<file path="src/rtl/upd_board_io.sv">
// Board-level I/O for the UPduino Xosera top: PLL-lock model with core reset
// sequencing, registered video/bus pins, DDR pixel-clock output and warm-boot latch.
module upd_board_io #(
  parameter int unsigned LOCK_CYCLES = 16,
  parameter int unsigned VIDEO_W     = 15
) (
  input  logic               clk,
  input  logic               reset_n_i,
  input  logic               pll_resetb_i,
  output logic               pll_lock_o,
  output logic               core_reset_o,
  input  logic [VIDEO_W-1:0] video_i,
  output logic [VIDEO_W-1:0] video_o,
  output logic               dv_clk_o,
  input  logic               bus_cs_n_i,
  input  logic               bus_rd_nwr_i,
  input  logic [7:0]         bus_data_core_i,
  output logic [7:0]         bus_data_o,
  output logic               bus_data_oe_o,
  input  logic               reconfig_i,
  input  logic [1:0]         boot_select_i,
  output logic               boot_o,
  output logic [1:0]         boot_sel_o
);

  localparam logic [7:0] LOCK_VAL = 8'(LOCK_CYCLES);

  typedef enum logic [1:0] {
    ST_RESET  = 2'd0,
    ST_COUNT  = 2'd1,
    ST_LOCKED = 2'd2
  } lock_state_e;

  lock_state_e state_q, state_d;
  logic [7:0]  cnt_q, cnt_d;
  logic        fall_q;

  always_ff @(posedge clk or negedge reset_n_i) begin
    if (!reset_n_i) begin
      state_q <= ST_RESET;
      cnt_q   <= 8'd0;
    end else begin
      state_q <= state_d;
      cnt_q   <= cnt_d;
    end
  end

  // PLL reset wins over everything, including the edge that would have locked.
  always_comb begin
    state_d = state_q;
    cnt_d   = cnt_q;
    if (!pll_resetb_i) begin
      state_d = ST_COUNT;
      cnt_d   = 8'd0;
    end else begin
      case (state_q)
        ST_RESET: begin
          state_d = ST_COUNT;
          cnt_d   = 8'd0;
        end
        ST_COUNT: begin
          if (cnt_q != LOCK_VAL) cnt_d = cnt_q + 8'd1;
          if (cnt_d == LOCK_VAL) state_d = ST_LOCKED;
        end
        ST_LOCKED: state_d = ST_LOCKED;
        default: begin
          state_d = ST_RESET;
          cnt_d   = 8'd0;
        end
      endcase
    end
  end

  assign pll_lock_o = (state_q == ST_LOCKED);

  always_ff @(posedge clk or negedge reset_n_i) begin
    if (!reset_n_i) begin
      core_reset_o <= 1'b1;
      video_o      <= '0;
      bus_data_o   <= 8'd0;
      boot_o       <= 1'b0;
      boot_sel_o   <= 2'd0;
    end else begin
      core_reset_o <= !pll_lock_o;
      video_o      <= video_i;
      bus_data_o   <= bus_data_core_i;
      if (reconfig_i && !core_reset_o && !boot_o) begin
        boot_o     <= 1'b1;
        boot_sel_o <= boot_select_i;
      end
    end
  end

  // DDR output: rising-edge data is constant 0, falling-edge data is 1 once out of reset.
  always_ff @(negedge clk or negedge reset_n_i) begin
    if (!reset_n_i) fall_q <= 1'b0;
    else            fall_q <= 1'b1;
  end

  assign dv_clk_o = clk ? 1'b0 : fall_q;

  assign bus_data_oe_o = !bus_cs_n_i && bus_rd_nwr_i;

endmodule

</file>
<file path="config.mk">
export PLATFORM = ihp-sg13g2
export DESIGN_NAME = upd_board_io
export DESIGN_NICKNAME = d
export VERILOG_FILES = /design/src/rtl/upd_board_io.sv
export SDC_FILE = /design/constraint.sdc
export NUM_CORES = 1
export LEC_CHECK = 0
export BUFFER_PORTS_ARGS = -buffer_cell sg13g2_buf_2
export CAP_MARGIN = 20
export CORE_ASPECT_RATIO = 0.8
export CORE_UTILIZATION = 48
export DETAILED_ROUTE_END_ITERATION = 12
export PLACE_DENSITY = 0.81
export RECOVER_POWER = 50
export SYNTH_ARGS = -nofsm -noshare
export SYNTH_HDL_FRONTEND = slang
export SYNTH_SLANG_ARGS = --single-unit
</file>
<file path="constraint.sdc">
create_clock -name clk -period 0.95 [get_ports clk]
set_input_delay 0.095 -clock clk [delete_from_list [all_inputs] [get_ports clk]]
set_output_delay 0.095 -clock clk [all_outputs]
set_load 0.01 [all_outputs]
</file>
# == After elaboration in Yosys (flattened, before gate mapping) ==
# Cells that the tools add are included.
# Widths: inputs -> output; s select.
# totals
regBits,38
inputBits,31
output_inout_bits,30
elab_cells,32
# op_classes
addsub,1
n_eq_ne,6
muxes,9
reduce_logical,8
# ops
cell,n
$mux 8,4
$pmux 8 s2,1
$add 8x1->8 const B,1
$eq 8x5->1 const B,1
$ne 8x5->1 const B,1
$pmux 2 s3,1
$logic_not 1->1,4
$mux 2,2
$logic_and 1x1->1,3
$ne 3x3->1 const B,1
$eq 2x1->1 const B,1
$eq 2x2->1 const B,1
$logic_not 2->1,1
$ne 2x2->1 const B,1
$mux 1,1

# == Logic depth before layout (Yosys ltp) ==
# Gate-level depths: netlist of the first run.
# logic_depth
word_depth,8
mapped_depth,5

==> results of run 1 <==
==> what timing repair did <==
item / 4_1_cts / 5_1_grt
endpoints found under the setup margin: 3 / 7
cloned: 0 / 0
hold buffers: 27 / 0
gates resized for setup: 1 / 8
setup buffers: 0 / 2
pin swaps: 0 / 2
endpoints found under the hold margin: 27 / 0
==> worst max-delay path: stages (launching register included) <==
cell and delay (ps):
dfrbpq_1 170, nor2b_1 90, buf_2 90
==> kinds of logic after synthesis <==
logic type,share of synthesized area
XOR/XNOR,0.0116
buffers and inverters,0.0246
AND/OR/NAND/NOR,0.126
multiplexers,0.0145
other,0.00290
AO/OA/AOI/OAI,0.0768
flip-flops,0.744
==> power groups by stage <==
stage / Combinational [mW] / Sequential, mW / Clock [mW]
6_report: 0.221 / 2.19 / 0.896
4_1_cts: 0.219 / 2.19 / 0.899
5_1_grt: 0.239 / 2.19 / 0.992
2_1_floorplan: 0.0189 / 2.23 / 0.0189
3_3_place_gp: 0.145 / 2.21 / 0.0318
3_5_place_dp: 0.150 / 2.21 / 0.0318
==> metal layers <==
| metal | global-route usage | vias to the layer above | wire (um) |
|---|---|---|---|
| Metal5 | 0 | - | 0 |
| Metal4 | 0.00482 | 0 | 324 |
| Metal3 | 0.0922 | 45 | 1990 |
| Metal2 | 0.234 | 557 | 3690 |
| Metal1 | - | 616 | - |
==> cell type report <==
type / count / area (sq um) / area share
multi-input cells: 58 / 597 / 0.158
inverters: 6 / 38.1 / 0.0101
flip-flops and latches: 38 / 1870 / 0.493
repair buffers: 100 / 1070 / 0.282
tie cells: 1 / 7.26 / 0.00192
clock inverters: 3 / 16.3 / 0.00432
clock buffers: 14 / 191 / 0.0504
==> metrics by stage <==
step,power [mW],std cells
floorplan,2.27,105
global placement,2.39,176
detailed placement,2.40,176
CTS,3.31,218
global route,3.42,220
finish,3.31,220
==> placed cells by master (no fill, tap or decap), types with 2 or more instances in the layout <==
| master | Yosys | final |
|---|---|---|
| buf_4 | 0 | 12 |
| a22oi_1 | 4 | 4 |
| inv_1 | 7 | 8 |
| and3_1 | 3 | 3 |
| a21oi_1 | 9 | 8 |
| nand2b_1 | 3 | 2 |
| dfrbpq_2 | 0 | 2 |
| o21ai_1 | 6 | 6 |
| nor2b_1 | 3 | 2 |
| nand3_1 | 2 | 2 |
| mux2_1 | 2 | 2 |
| dfrbpq_1 | 38 | 36 |
| buf_2 | 0 | 55 |
| nand4_1 | 2 | 2 |
| nand2_1 | 6 | 6 |
| nor2b_2 | 1 | 2 |
| nor2_1 | 8 | 8 |
| buf_1 | 0 | 20 |
| dlygate4sd3_1 | 0 | 27 |
| nand2b_2 | 1 | 2 |
==> flip-flops by register name (all words and copies together), names as in the netlist <==
name          count
boot_o            1
boot_sel_o        2
bus_data_o        8
cnt_q             8
core_reset_o      1
fall_q            1
state_q           2
video_o          15
==> final timing paths <==
path	start	endpoint	slack [ps]	cells past startpoint
worst min register to register	boot_o$_DFFE_PN0P_	boot_o$_DFFE_PN0P_	310	1
min in group clk	video_i[13]	video_o[13]$_DFF_PN0_	260	2
worst min-delay path	reset_n_i	cnt_q[2]$_DFFE_PN0P_	180	2
worst max register to register	cnt_q[0]$_DFFE_PN0P_	cnt_q[5]$_DFFE_PN0P_	40	5
max in group asynchronous	reset_n_i	bus_data_o[2]$_DFF_PN0_	430	3
worst max-delay path	fall_q$_DFF_NN0_	dv_clk_o	-250	2
==> flow_summary_export.csv, run 1 <==
group,metric,value,unit
global_routing,grt-ovfl-total,0,
power,ir_drop,3.02,mV
final_layout,antenna_cells,0,
worst_setup_path,critPathMaxFanout,1,
floorplan,taps,0,
timing,finClkSkew,2.44,ps
synthesis,synth_top_area_share,0.744,
power,p_comb_frac,0.067,
synthesis,synth.lib_cells_used.distinct,24,
timing,worst_slack,-250,ps
synthesis,synth_area_leaders,"dfrbpq_1 (74%), a21oi_1 (3.3%), nor2_1 (2.3%), o21ai_1 (2.2%), nand2_1 (1.7%)",
floorplan,die-area,11500,sq um
global_routing,grt_pass1_vias,1284,
final_layout,synthToLayoutAreaGrowth,51.1,%
floorplan,die_w,116,um
power,p_int,2.81,mW
routing,routedWlPerCell,27.3,um
synthesis,synth_area_per_cell,23.8,sq um
place,dpl-instance-area,3110,sq um
timing,setup_tns,-250,ps
routing,num_vias,1218,
clocking,path_clk_slew,40,ps
place,gp_congestion,0.516,
power,swShare,0.152,
synthesis,synth_common_cells,"dfrbpq_1 (38), a21oi_1 (9), nor2_1 (8)",
power,p_leak,99.9,nW
synthesis,yosysWarnings,1,
clocking,tritoncts,"done",
synthesis,synth_cells,105,
power,clock_power_share,0.271,
synthesis,yosysMostFrequentCell,"dfrbpq_1",
routing,drc_errors,0,
final_layout,n_fill_cell,187,
global_routing,grt_max_degree,9,
power,power_frac_seq,0.663,
worst_setup_path,cp.required,850,ps
synthesis,syn-cell-area,2500,sq um
place,portBuffers,60,
routing,firstDrtPassIters,4,
hold_path,min_path_type,"in -> async",
final_layout,final_cell_area,3780,sq um
timing,worst-slew-pin-transition,224,ps
timing,slew_violations,0,
timing,hold_viol_final,0,
worst_setup_path,endpoint_kind,"output pin",
global_routing,antenna_found_initial,0,
synthesis,synth_nets,136,
final_layout,drive_above_1_share,0.350,
routing,wirelength,6.00,mm
global_routing,grt_pass1_wl,9.09,mm
worst_setup_path,critPathLaunchType,"flip-flop",
power,p_sw,0.503,mW
clocking,clk_latency,300,ps
timing,drv_fanout,0,
place,dpl.hpwl,4.05,mm
status,violations,"negative setup slack",
routing,via_per_inst,5.54,
final_layout,fin_nets,250,
worst_setup_path,cp.arrival,1110,ps
synthesis,ys_ff_latch,38,
floorplan,core,4850,sq um
place,pre_cts_ws,17.9,ps
synthesis,yosysSeqAreaShare,0.744,
floorplan,start_util,0.516,
timing,slew_headroom,0.911,
global_routing,track_usage,0.0765,
final_layout,final_core_util,0.780,
routing,ant_nets,0,
synthesis,synthFlopType,"dfrbpq_1",
timing,rsz0062_at_grt,"true",
timing,setup_viol,2,
timing,whs,184,ps
floorplan,fp.dieH,99.6,um
worst_setup_path,path_class,"reg -> out",
routing,drtIter0Drc,58,
power,pwr_density_cell,875,nW/um^2
floorplan,core.rowCount,16,
status,outcome,"complete, but fails checks",
flow_run,max-cap-violations,0,
synthesis,yosysTopAreaCell,"dfrbpq_1",
floorplan,io_pins,61,
Note: power is estimated with default switching activity, not from simulation.
==> inputs of run 2 (changes only) <==
- CELL_PAD_IN_SITES_DETAIL_PLACEMENT: default -> 0
- CELL_PAD_IN_SITES_GLOBAL_PLACEMENT: default -> 2
- CORE_UTILIZATION: 48 -> 32
- PLACE_DENSITY: 0.81 -> default
- PLACE_DENSITY_LB_ADDON: default -> 0.1
==> flow_summary_export.csv, run 2 (synthesis results as in run 1) <==
group,metric,value,unit
final_layout,fin_nets,250,
timing,hold_viol_final,0,
floorplan,core,7440,sq um
routing,via_per_inst,5.05,
routing,drtIter0Drc,71,
routing,ant_nets,0,
global_routing,grt-ovfl-total,0,
flow_run,max-cap-violations,0,
clocking,postCtsSetupRepairBufs,0,
timing,drv_fanout,0,
place,dpl.hpwl,4.02,mm
global_routing,track_usage,0.0518,
worst_setup_path,endpoint_kind,"output pin",
timing,slew_headroom,0.913,
global_routing,grt_pass1_wl,8.22,mm
power,power_frac_seq,0.668,
power,p_int,2.80,mW
power,pwr_density_cell,873,nW/um^2
floorplan,io_pins,61,
power,total_power,3.28,mW
final_layout,synthToLayoutAreaGrowth,50.3,%
global_routing,grtUsagemetal2,0.129,
power,swShare,0.147,
floorplan,start_util,0.337,
worst_setup_path,critPathLaunchType,"flip-flop",
timing,finClkSkew,5.36,ps
global_routing,gr-usage-metal3,0.0841,
place,pre_cts_ws,49.7,ps
timing,slew_violations,0,
timing,rsz0062_at_grt,"true",
worst_setup_path,cp.required,850,ps
worst_setup_path,critPathMaxFanout,1,
floorplan,die-area,15300,sq um
worst_setup_path,path_class,"reg -> out",
global_routing,grt_max_degree,9,
timing,worst-slew-pin-transition,218,ps
timing,setup_viol,2,
clocking,path_clk_slew,40,ps
routing,firstDrtPassIters,4,
routing,num_vias,1106,
final_layout,top_regs,"video_o x15, bus_data_o x8, cnt_q x8",
place,portBuffers,60,
final_layout,largest_register_ffs,15,
clocking,clk_latency,300,ps
floorplan,die_w,134,um
worst_setup_path,cp.arrival,1100,ps
floorplan,core.rowCount,20,
status,violations,"negative setup slack",
final_layout,drive_above_1_share,0.342,
status,outcome,"complete, but fails checks",
place,dp_cells,178,
timing,setup_tns,-247,ps
power,p_sw,0.484,mW
hold_path,min_path_type,"in -> async",
place,gp_congestion,0.568,
global_routing,antenna_found_initial,0,
floorplan,taps,0,
global_routing,grt_pass1_vias,1199,
timing,worst_slack,-247,ps
routing,routedWlPerCell,24.3,um
power,ir_drop,9.94,mV
power,clock_power_share,0.267,
final_layout,antenna_cells,0,
global_routing,grt.busiest_layer,"Metal2",
final_layout,layout_common_cells,"buf_2 (57), dfrbpq_1 (38), dlygate4sd3_1 (27)",
clocking,tritoncts,"done",
global_routing,use_metal4,0,
power,p_comb_frac,0.065,
timing,whs,202,ps
final_layout,final_common_cell,"buf_2",
power,p_leak,261,nW
final_layout,fin_cells,219,
routing,wirelength,5.33,mm
floorplan,fp.dieH,114,um
final_layout,top_register,"video_o",
routing,drc_errors,0,
-- run 2: power groups by stage --
stage | clock [mW] | combinational [mW] | sequential [mW]
after floorplan | 0.0189 | 0.0189 | 2.23
after global placement | 0.0318 | 0.151 | 2.21
after detailed placement | 0.0318 | 0.154 | 2.21
after CTS | 0.904 | 0.222 | 2.19
after global routing | 0.983 | 0.237 | 2.19
final | 0.877 | 0.215 | 2.19
-- run 2: critical path, cell delays in order, from the launching register on --
cell	delay, ps
dfrbpq_1	170
nor2b_2	90
buf_2	90
-- run 2: what timing repair did --
item,CTS,global route
setup endpoints to repair,3,5
hold buffers,27,0
endpoints found under the hold margin,27,0
gates resized for setup,1,4
-- run 2: per-layer routing --
metal	part of all wire	routed length (um)
Metal2	0.54	2860
Metal3	0.45	2380
Metal4	0.018	94
Metal5	0	0
-- run 2: cell type report --
cell class | count | area (sq um)
clock inverter | 3 | 16.3
sequential | 38 | 1860
clock buffer | 13 | 183
inverter | 6 | 38.1
multi-input combinational | 58 | 584
timing repair buffer | 100 | 1070
tie | 1 | 7.26
fill | 408 | 3680
-- run 2: final timing paths --
check                                     endpoint  depth (start not counted)            startpoint  slack, ps
max                                       dv_clk_o                          2      fall_q$_DFF_NN0_       -250
min                        bus_data_o[0]$_DFF_PN0_                          2             reset_n_i        200
max reg2reg                   cnt_q[5]$_DFFE_PN0P_                          4  cnt_q[0]$_DFFE_PN0P_         60
min reg2reg                     boot_o$_DFFE_PN0P_                          1    boot_o$_DFFE_PN0P_        300
max in group asynchronous     cnt_q[2]$_DFFE_PN0P_                          4             reset_n_i        280
min in group clk              video_o[2]$_DFF_PN0_                          2            video_i[2]        260
-- run 2: stage by stage --
stage / instance area (sq um) / utilization
CTS: 3760 / 0.505
global placement: 3130 / 0.421
detailed placement: 3130 / 0.421
finish: 3760 / 0.506
floorplan: 2500 / -
global route: 3760 / 0.506
==> inputs of run 3 (changes only) <==
- PLACE_DENSITY: default -> 0.82
- PLACE_DENSITY_LB_ADDON: 0.1 -> default
==> flow_summary_export.csv, run 3 (synthesis results as in run 1) <==
group,metric,value,unit
place,gp_congestion,0.448,
place,dpl-instance-area,3130,sq um
final_layout,final_common_cell,"buf_2",
worst_setup_path,crit_chain,"nor2b_2, buf_2",
worst_setup_path,crit_path_start,"fall_q$_DFF_NN0_",
global_routing,grt_max_degree,9,
routing,wl_metal4,114,um
timing,setup_viol,2,
global_routing,antenna_found_initial,0,
worst_setup_path,path_class,"reg -> out",
clocking,clk_latency,290,ps
floorplan,die_w,134,um
global_routing,grt_pass1_vias,1262,
routing,routedWlPerCell,26.3,um
final_layout,top_register,"video_o",
worst_setup_path,critPathLaunchType,"flip-flop",
worst_setup_path,crit_family,"flip-flops",
final_layout,layout_common_cells,"buf_2 (58), dfrbpq_1 (37), dlygate4sd3_1 (27)",
power,p_leak,259,nW
timing,drv_fanout,0,
routing,wirelength,5.86,mm
flow_run,max-cap-violations,0,
clocking,path_clk_slew,40,ps
place,pre_cts_ws,23.9,ps
floorplan,start_util,0.337,
final_layout,drive_above_1_share,0.345,
worst_setup_path,cp.arrival,1110,ps
global_routing,grt_pass1_wl,8.88,mm
power,pwr_density_cell,872,nW/um^2
worst_setup_path,crit_path_max_incr_delay,170,ps
worst_setup_path,r2r_start,"cnt_q[3]$_DFFE_PN0P_",
status,outcome,"complete, but fails checks",
power,ir_drop,8.03,mV
routing,drtIter0Drc,79,
routing,ant_nets,0,
final_layout,top_regs,"video_o x15, bus_data_o x8, cnt_q x8",
worst_setup_path,crit_slowest_cell,"dfrbpq_1",
routing,drc_errors,0,
hold_path,min_path_type,"in -> async",
place,portBuffers,60,
routing,firstDrtPassIters,4,
timing,worst-slew-pin-transition,220,ps
global_routing,track_usage,0.0554,
timing,worst_slack,-253,ps
final_layout,final_cell_area,3800,sq um
timing,slew_violations,0,
clocking,tritoncts,"done",
place,dpl.hpwl,4.03,mm
final_layout,fin_nets,253,
routing,wl_metal2,3.60,mm
worst_setup_path,critPathMaxFanout,1,
final_layout,largest_register_ffs,15,
floorplan,fp.dieH,114,um
timing,whs,171,ps
worst_setup_path,endpoint_kind,"output pin",
routing,num_vias,1182,
final_layout,synthToLayoutAreaGrowth,51.6,%
floorplan,taps,0,
floorplan,io_pins,61,
routing,metal3_length,2.15,mm
routing,via_per_inst,5.30,
timing,finClkSkew,0.961,ps
floorplan,core.rowCount,20,
status,violations,"negative setup slack",
final_layout,antenna_cells,0,
timing,slew_headroom,0.912,
floorplan,die-area,15300,sq um
timing,rsz0062_at_grt,"true",
worst_setup_path,cp.required,850,ps
global_routing,grt-ovfl-total,0,
final_layout,final_core_util,0.510,
timing,hold_viol_final,0,
floorplan,core,7440,sq um
worst_setup_path,worst-path-buf-inv,1,
-- run 3: cell count changes in the layout (fill, tap and decap cells not counted), sizes merged --
cell  change
buf       +4
-- run 3: cell type report --
| cell class | count | area [sq um] |
|---|---|---|
| Fill cell | 404 | 3640 |
| Clock inverter | 3 | 16.3 |
| Timing Repair Buffer | 103 | 1100 |
| Tie cell | 1 | 7.26 |
| Multi-Input combinational cell | 58 | 584 |
| Inverter | 6 | 38.1 |
| Clock buffer | 14 | 191 |
| Sequential cell | 38 | 1860 |
-- run 3: timing repair --
action,in CTS,in global routing
setup buffers,0,3
resized for setup,3,3
endpoints found under the setup margin,3,6
pin swaps,0,1
hold buffers,27,0
hold endpoints to repair,28,0
-- run 3: path summary, 6_finish.rpt --
| kind | cells past startpoint | slack [ps] | end |
|---|---|---|---|
| setup / recovery | 2 | -250 | dv_clk_o |
| hold / removal | 2 | 170 | video_o[8]$_DFF_PN0_ |
| setup reg to reg | 5 | 50 | cnt_q[5]$_DFFE_PN0P_ |
| hold reg to reg | 1 | 300 | boot_o$_DFFE_PN0P_ |
| max in group asynchronous | 1 | 430 | fall_q$_DFF_NN0_ |
| min in group clk | 2 | 260 | video_o[10]$_DFF_PN0_ |
-- run 3: per-stage QoR --
step / total power [mW] / std cells / TNS, ps
floorplan: 2.27 / 105 / 0
global placement: 2.39 / 178 / 0
detailed placement: 2.40 / 178 / 0
CTS: 3.32 / 220 / -272
global route: 3.44 / 223 / -350
finish: 3.31 / 223 / -253
-- run 3: where the power goes --
| part | internal [mW] | switching [mW] |
|---|---|---|
| clock network | 0.498 | 0.401 |
| logic | 0.133 | 0.0852 |
| registers | 2.18 | 0.0130 |
| total | 2.81 | 0.499 |
-- run 3: worst register-to-register path: cells and delay by family, from the launching register on --
kind            cells  stage delay (ps)
compound gates      3              250
buf+inv             1              100
flops               1              200
simple gates        1              230
-- run 3: per-layer routing --
metal,track usage,share of wire
Metal3,0.0738,0.37
Metal5,0,0
Metal2,0.160,0.61
Metal4,0,0.019
